$ cat src/rtl/fetch_pkg.sv
// Shared fetch-stage types and constants: FSM states, reset PC, push bus layout.
// No logic here; zero latency, no backpressure.
package fetch_pkg;

  typedef enum logic {
    FETCH = 1'b0,
    HALT  = 1'b1
  } state_t;

  localparam logic [31:0] RESET_PC = 32'h1c00_0000;

  localparam int PC_MSB   = 63;
  localparam int PC_LSB   = 32;
  localparam int INST_MSB = 31;
  localparam int EXCP_W   = 5;

endpackage

$ cat src/rtl/fetch_credit_cnt.sv
// Up/down credit counter with synchronous clear; one-cycle update latency.
// No backpressure: the caller must never step past 0 or MAX, which the assertions enforce.
module fetch_credit_cnt #(
  parameter int MAX = 16,
  parameter int W   = $clog2(MAX + 1)
) (
  input  logic         clk,
  input  logic         clr,
  input  logic         inc,
  input  logic         dec,
  output logic [W-1:0] cnt
);

  always_ff @(posedge clk) begin
    if (clr) begin
      cnt <= '0;
    end else if (inc && !dec) begin
      cnt <= cnt + W'(1);
    end else if (dec && !inc) begin
      cnt <= cnt - W'(1);
    end
  end

  a_no_overflow : assert property (@(posedge clk) disable iff (clr)
    (inc && !dec) |-> (cnt < W'(MAX)));

  a_no_underflow : assert property (@(posedge clk) disable iff (clr)
    (dec && !inc) |-> (cnt != '0));

endmodule

$ cat src/rtl/fetch_ctrl.sv
// Fetch sequencer: in-order icache requests, responses pushed to the fetch buffer in the same cycle.
// Requests throttle on outstanding cap and buffer credits; responses are never stalled.
module fetch_ctrl
  import fetch_pkg::*;
#(
  parameter logic [31:0] RESET_PC        = fetch_pkg::RESET_PC,
  parameter int          BUF_DEPTH       = 16,
  parameter int          MAX_OUTSTANDING = 4
) (
  input  logic        clk,
  input  logic        reset,
  input  logic        redirect,
  input  logic [31:0] redirect_pc,
  output logic        req_valid,
  output logic [31:0] req_addr,
  input  logic        req_ready,
  input  logic        resp_valid,
  input  logic [31:0] resp_inst,
  input  logic        resp_excp,
  input  logic [3:0]  resp_excp_num,
  output logic        push_valid,
  output logic [63:0] push_bus,
  output logic [4:0]  push_excp,
  input  logic        push_ready,
  input  logic        pop
);

  localparam int IW = $clog2(MAX_OUTSTANDING + 1);
  localparam int OW = $clog2(BUF_DEPTH + 1);
  localparam int PW = OW + 1;

  state_t         state, state_nxt;
  logic [31:0]    fetch_pc, resp_pc;
  logic [IW-1:0]  inflight, drop_cnt;
  logic [OW-1:0]  occ;
  logic [PW-1:0]  committed;
  logic           req_fire;

  // Slots already claimed: entries in the buffer plus live (non-stale) requests in flight.
  assign committed = PW'(occ) + PW'(inflight - drop_cnt);

  assign req_valid = !reset && (state == FETCH) && !redirect
                   && (inflight < IW'(MAX_OUTSTANDING))
                   && (committed < PW'(BUF_DEPTH));
  assign req_addr  = {fetch_pc[31:2], 2'b00};
  assign req_fire  = req_valid && req_ready;

  assign push_valid = !reset && resp_valid && !redirect && (drop_cnt == '0);
  assign push_bus[PC_MSB:PC_LSB] = push_valid ? resp_pc : '0;
  assign push_bus[INST_MSB:0]    = push_valid ? resp_inst : '0;
  assign push_excp = push_valid ? {resp_excp_num, resp_excp} : '0;

  always_ff @(posedge clk) begin
    if (reset) begin
      state <= FETCH;
    end else begin
      state <= state_nxt;
    end
  end

  always_comb begin
    state_nxt = state;
    if (redirect) begin
      state_nxt = FETCH;
    end else if (push_valid && resp_excp) begin
      state_nxt = HALT;
    end
  end

  always_ff @(posedge clk) begin
    if (reset) begin
      fetch_pc <= RESET_PC;
      resp_pc  <= RESET_PC;
      drop_cnt <= '0;
    end else if (redirect) begin
      fetch_pc <= redirect_pc;
      resp_pc  <= redirect_pc;
      // A response landing this cycle retires one of the old requests right now.
      drop_cnt <= inflight - IW'(resp_valid);
    end else begin
      if (req_fire) begin
        fetch_pc <= fetch_pc + 32'd4;
      end
      if (push_valid) begin
        resp_pc <= resp_pc + 32'd4;
      end
      if (resp_valid && (drop_cnt != '0)) begin
        drop_cnt <= drop_cnt - IW'(1);
      end
    end
  end

  fetch_credit_cnt #(.MAX(BUF_DEPTH), .W(OW)) u_occ (
    .clk (clk),
    .clr (reset || redirect),
    .inc (push_valid),
    .dec (pop && !redirect),
    .cnt (occ)
  );

  fetch_credit_cnt #(.MAX(MAX_OUTSTANDING), .W(IW)) u_inflight (
    .clk (clk),
    .clr (reset),
    .inc (req_fire),
    .dec (resp_valid),
    .cnt (inflight)
  );

  a_push_has_room : assert property (@(posedge clk) disable iff (reset)
    push_valid |-> push_ready);

endmodule

$ cat config.mk
export PLATFORM = asap7
export DESIGN_NAME = fetch_ctrl
export DESIGN_NICKNAME = d
export VERILOG_FILES = /design/src/rtl/fetch_pkg.sv /design/src/rtl/fetch_credit_cnt.sv /design/src/rtl/fetch_ctrl.sv
export SDC_FILE = /design/constraint.sdc
export NUM_CORES = 1
export LEC_CHECK = 0
export BUFFER_PORTS_ARGS = -buffer_cell BUFx4_ASAP7_75t_R
export CAP_MARGIN = 15
export CORE_UTILIZATION = 55
export CORNER = TC
export CTS_BUF_LIST = BUFx4_ASAP7_75t_R BUFx8_ASAP7_75t_R
export CTS_CLUSTER_DIAMETER = 8
export CTS_CLUSTER_SIZE = 40
export DETAILED_ROUTE_END_ITERATION = 7
export PLACE_DENSITY = 0.85
export SETUP_SLACK_MARGIN = 10.0
export SLEW_MARGIN = 25
export SYNTH_ARGS = -nofsm -noshare
export SYNTH_HDL_FRONTEND = slang
export SYNTH_SLANG_ARGS = --single-unit
$ cat constraint.sdc
# times in ps, capacitances in fF
create_clock -name clk -period 540 [get_ports clk]
set_input_delay 0 -clock clk [delete_from_list [all_inputs] [get_ports clk]]
set_output_delay 0 -clock clk [all_outputs]
set_load 10 [all_outputs]
==> results of run 1 <==
path summary, 6_finish.rpt:
path,end,depth (start not counted),slack [ps],start
worst min-delay path,resp_pc[15],4,2,redirect_pc[15]
worst max-delay path,u_inflight.cnt[2],14,49,drop_cnt[0]
worst min register to register,resp_pc[31],2,70,resp_pc[31]
worst max register to register,u_inflight.cnt[2],14,49,drop_cnt[0]
flip-flops by register name (all words and copies together) (netlist names):
name	count
resp_pc	32
fetch_pc	30
u_occ.cnt	5
drop_cnt	3
u_inflight.cnt	3
state	1
layer usage:
metal | global-route usage (%) | wire, um | vias to the layer above
M4 | 3.52 | 260 | 105
M3 | 26.9 | 1000 | 549
M6 | 0 | 0 | 0
M1 | - | - | 2695
M2 | 28.3 | 704 | 3672
M5 | 4.24 | 84 | 0
M7 | 0 | 0 | -
cell usage after synthesis (all sizes together), types with 6 or more instances:
cell type	count
OR5	6
OA211	15
NAND2	21
XOR2	6
DFFHQN	74
AND4	7
AO21	39
AO22	14
INV	73
AND2	82
NOR2	64
OA21	34
AO221	7
AOI21	16
OR2	11
BUF	45
AND3	12
XNOR2	11
OR3	43
OAI21	14
AO32	25
OR4	16
report_power, final:
group / internal (mW) / switching, mW
combinational: 0.0779 / 0.0889
clock: 0.0558 / 0.0570
sequential: 0.175 / 0.0167
cell type report:
type / instances / area share [%]
multi-input cells: 466 / 47.9
repair buffers: 247 / 23.1
flip-flops and latches: 74 / 21.5
inverters: 73 / 3.19
well taps: 86 / 2.49
clock buffers: 14 / 1.64
clock inverters: 2 / 0.116
tie cells: 2 / 0.0870
layout by cell type, fill, tap and decap left out, drive strengths merged, types with 21 or more instances in the layout:
| cell type | synthesis | final |
|---|---|---|
| OR3 | 43 | 43 |
| INV | 73 | 75 |
| AO32 | 25 | 25 |
| NOR2 | 64 | 64 |
| NAND2 | 21 | 21 |
| DFFHQN | 74 | 74 |
| AO21 | 39 | 39 |
| AND2 | 82 | 82 |
| OA21 | 34 | 34 |
| BUF | 45 | 261 |
worst max-delay path, stage by stage, from the launching register on:
cell and delay (ps):
DFFHQNx1 71, INVx1 22, AND2x2 26, FAx1 23, XNOR2x2 41, XNOR2x2 32, AO221x1 26, AND4x1 39
XOR2x2 34, AND4x1 41, INVx1 16, FAx1 39, NAND2x1 13, OA211x2 40, OA31x2 24
timing repair:
action / CTS / global route
resized for setup: 0 / 0
hold endpoints to repair: 66 / 5
hold buffers: 61 / 4
kinds of logic (layout without fill, tap and decap cells):
logic type | count (synthesis) | after routing
and+or+nand+nor | 269 | 269
AOI/OAI and AO/OA | 175 | 175
buffers and inverters | 118 | 336
DFF | 74 | 74
xor gates and xnor gates | 17 | 17
adders and majority gates | 5 | 5
other | 1 | 2
==> flow_summary_export.csv, run 1 <==
group,metric,value,unit
worst_hold_path,min_path_type,"input port to flop",
yosys,synth_area_per_cell,0.116,um^2
global_routing,grt_max_degree,66,
floorplanning,initial_utilization,56.2,%
global_routing,gr-usage-all-layers,13.0,%
routing,drt_iter0_drc,156,
finish,diodes,0,
routing,antenna_left,0,
sta,period_share,90.9,%
cts,cts_tree,"built",
sta,slew_headroom,50.7,%
finish,synthToLayoutAreaGrowth,31.6,%
power,powerDensity,4690,nW/um^2
cts,postCtsSetupBuffers,0,
finish,finalNetCount,953,
yosys,yosysWarnings,1,
job,maxCapViolations,0,
place,dp_slack,49.7,ps
sta,hold_viol_final,0,
yosys,synth_async_sr_flop_share,0,%
finish,multiInputGateArea,48.2,um^2
floorplanning,die_w,13.8,um
floorplanning,rows,43,
setup_path,arrival,552,ps
floorplanning,die_h,13.8,um
finish,final_util,73.9,%
yosys,synth-compound-area-share,26.2,%
yosys,synthTopCellsByArea,"DFFHQNx1 28%, AND2x2 9.4%, NOR2x1 7.2%, OR3x1 4.9%, OA21x2 4.5%",
floorplanning,ios,179,
power,leakage,97.6,nW
setup_path,startpoint_type,"flop",
global_routing,grt_first_pass_wirelength,3250,um
finish,instances_no_fill,964,
place,dp.final_hpwl,1500,um
sta,slew_violations,0,
routing,num_vias,7021,
sta,rsz0062_at_grt,"false",
routing,finalWirelength,2050,um
place,gp_congestion,0.574,
routing,drt_pass1_iterations,4,
yosys,synth-xor-area-share,3.57,%
finish,regArea,21.6,um^2
place,dpl.cell_count,883,
yosys,syn_inst,659,
power,p_total,472,uW
sta,fin_ws,49.3,ps
cts,clock_latency,64,ps
cts,clock_sinks,74,
floorplanning,core,136,um^2
yosys,synth_cell_type_count,38,
setup_path,critPathMaxFanout,5,
yosys,synth.largest_area_cell,"DFFHQNx1",
global_routing,grt_pass1_vias,6679,
place,portBuffers,175,
sta,hold_slack,2.30,ps
setup_path,crit_type,"flop to flop",
yosys,synth_comb_area_leader,"simple AND/OR/NAND/NOR gates",
finish,design_area,101,um^2
finish,drive_above_1_share,49.3,%
yosys,synth_area,76.4,um^2
yosys,synth_top_area_share,28.2,%
status,status,"complete, no violations",
floorplanning,die_area,190,um^2
finish,n_fill_cell,730,
sta,worst_pin_slew,158,ps
cts,cts_root_buf,"BUFx4",
power,ir_drop,2.05,mV
yosys,synth-simple-area-share,32.0,%
routing,vias_per_cell,7.28,
place,placed_cell_area,94.0,um^2
sta,skew,3.90,ps
cts,h-tree-depth,3,
sta,finalSetupViolCount,0,
yosys,yosysSeqAreaShare,28.2,%
routing,wl_per_cell,2.13,um
sta,period_needed,491,ps
setup_path,end_kind,"flop",
setup_path,cp.required,602,ps
global_routing,grt_overflow,0,
cts,cts_buffers,9,
cts,cts_max_path_buffers,2,
yosys,synth-seq-cells,74,
sta,max_freq,2040,MHz
sta,fin_tns_setup,0,ps
yosys,synth_flop_cell,"DFFHQNx1",
yosys,synth_adder_area_share,1.24,%
cts,cts.clk_slew.worst_paths,24,ps
routing,drc_errors,0,
Power figures use the tool's default switching activity.
==> inputs of run 2 (changes only) <==
CELL_PAD_IN_SITES_DETAIL_PLACEMENT = 2   (was not set)
CELL_PAD_IN_SITES_GLOBAL_PLACEMENT = 2   (was not set)
CORE_UTILIZATION = 33   (was 55)
PLACE_DENSITY = not set   (was 0.85)
PLACE_DENSITY_LB_ADDON = 0.1   (was not set)
==> run 2 against run 1 <==
Global-route usage down 3.1 points. Non-clock buffer count up 14. Sequential power about the same. Combinational power about the same. Core utilization down 29 points. Sequential cell count unchanged. Critical path depth down 1. Clock power down 12%.
==> flow_summary_export.csv, run 2 (synthesis gave the netlist of run 1 again) <==
group,metric,value,unit
finish,diodes,0,
finish,design_area,102,um^2
global_routing,grt_pass1_vias,7033,
finish,largestRegisters,"resp_pc (32), fetch_pc (30), u_occ.cnt (5)",
cts,cts.clk_slew.worst_paths,26,ps
cts,cts_buffers,9,
sta,period_share,92.2,%
routing,antenna_left,0,
sta,period_needed,498,ps
power,internal_power,290,uW
cts,cts_tree,"built",
finish,final_common_cell,"BUFx4",
setup_path,cp.required,600,ps
sta,rsz0062_at_grt,"false",
global_routing,grt_first_pass_wirelength,3760,um
setup_path,end_kind,"flop",
power,switchingPower,172,uW
sta,slew_headroom,37.3,%
sta,worst_pin_slew,201,ps
worst_hold_path,min_path_type,"input port to flop",
floorplanning,die_w,17.2,um
finish,registers.top_by_ff_count,"resp_pc",
finish,drive_above_1_share,50.1,%
global_routing,grt_max_degree,64,
power,power.share.clock,21.7,%
place,gp_congestion,0.558,
place,dp_slack,45.8,ps
power,powerDensity,4530,nW/um^2
place,dp.final_hpwl,1770,um
power,swShare,37.2,%
cts,cts_max_path_buffers,2,
routing,drt_iter0_drc,190,
sta,fin_ws,42.0,ps
routing,wl_per_cell,2.40,um
finish,layout_common_cells,"184 x BUFx4, 82 x AND2x2, 77 x BUFx2",
cts,cts_root_buf,"BUFx4",
finish,finalNetCount,967,
sta,fin_tns_setup,0,ps
floorplanning,ios,179,
job,maxCapViolations,0,
place,portBuffers,175,
global_routing,gr-usage-all-layers,9.85,%
cts,postCtsSetupBuffers,0,
routing,drc_errors,0,
floorplanning,initial_utilization,33.3,%
finish,synthToLayoutAreaGrowth,33.6,%
sta,hold_viol_final,0,
finish,largest_reg_flops,32,
setup_path,arrival,558,ps
cts,clock_sinks,74,
routing,num_vias,7024,
sta,max_freq,2010,MHz
cts,clock_latency,65,ps
power,pwr-share-seq,41.5,%
power,p_comb_share,36.8,%
sta,slew_violations,0,
power,p_total,462,uW
floorplanning,core,229,um^2
floorplanning,die_area,296,um^2
status,status,"complete, no violations",
setup_path,crit_type,"flop to flop",
power,ir_drop,1.14,mV
sta,finalSetupViolCount,0,
global_routing,grt_overflow,0,
setup_path,critPathMaxFanout,5,
setup_path,startpoint_type,"flop",
power,leakage,98.3,nW
sta,skew,4.44,ps
finish,final_util,44.5,%
routing,vias_per_cell,7.00,
floorplanning,die_h,17.2,um
place,placed_cell_area,95.0,um^2
routing,drt_pass1_iterations,4,
cts,h-tree-depth,3,
floorplanning,rows,56,
routing,finalWirelength,2410,um
[run 2: power groups by stage]
stage	registers, mW	clock network, mW	logic (mW)
finish	0.192	0.100	0.170
global route	0.193	0.108	0.177
CTS	0.192	0.102	0.170
detailed placement	0.198	0	0.161
global placement	0.198	0	0.159
floorplan	0.195	0	0.124
[run 2: per-layer routing]
layer	global-route usage [%]	routed length [um]
M6	0	0
M3	19.4	1120
M4	2.27	175
M5	2.92	85
M2	23.4	1030
M7	0	0
[run 2: final timing paths]
path                   startpoint           endpoint  slack, ps  cells past startpoint
hold / removal    redirect_pc[17]        resp_pc[17]          3                      4
setup / recovery      drop_cnt[0]  u_inflight.cnt[2]         42                     13
hold reg to reg       resp_pc[31]        resp_pc[31]         70                      2
setup reg to reg      drop_cnt[0]  u_inflight.cnt[2]         42                     13
[run 2: critical path, stage by stage (launching register included)]
cell and delay (ps):
DFFHQNx1 71, INVx1 24, AND2x2 27, FAx1 67, AOI22x1 30, AO221x1 26
AND4x1 38, XOR2x2 33, AND4x1 41, INVx1 16, FAx1 39, NAND2x1 14
OA211x2 40, OA31x2 24
[run 2: metrics by stage]
step,hold slack (ps),std cells
after floorplan,10.2,660
after global placement,31.0,911
after detailed placement,31.3,911
after CTS,0.0394,997
after global routing,0.187,1004
final,3.26,1004
[run 2: cell type report]
type | count | area [um^2]
flip-flops and latches | 74 | 21.6
well taps | 112 | 3.27
clock buffers | 9 | 0.919
inverters | 73 | 3.21
fillers | 1553 | 127
tie cells | 2 | 0.0875
clock inverters | 7 | 0.539
multi-input cells | 466 | 48.2
repair buffers | 261 | 24.3
[run 2: what timing repair did]
| action | 4_1_cts | 5_1_grt |
|---|---|---|
| hold buffers | 70 | 7 |
| resized for setup | 0 | 0 |
| endpoints found under the hold margin | 68 | 7 |
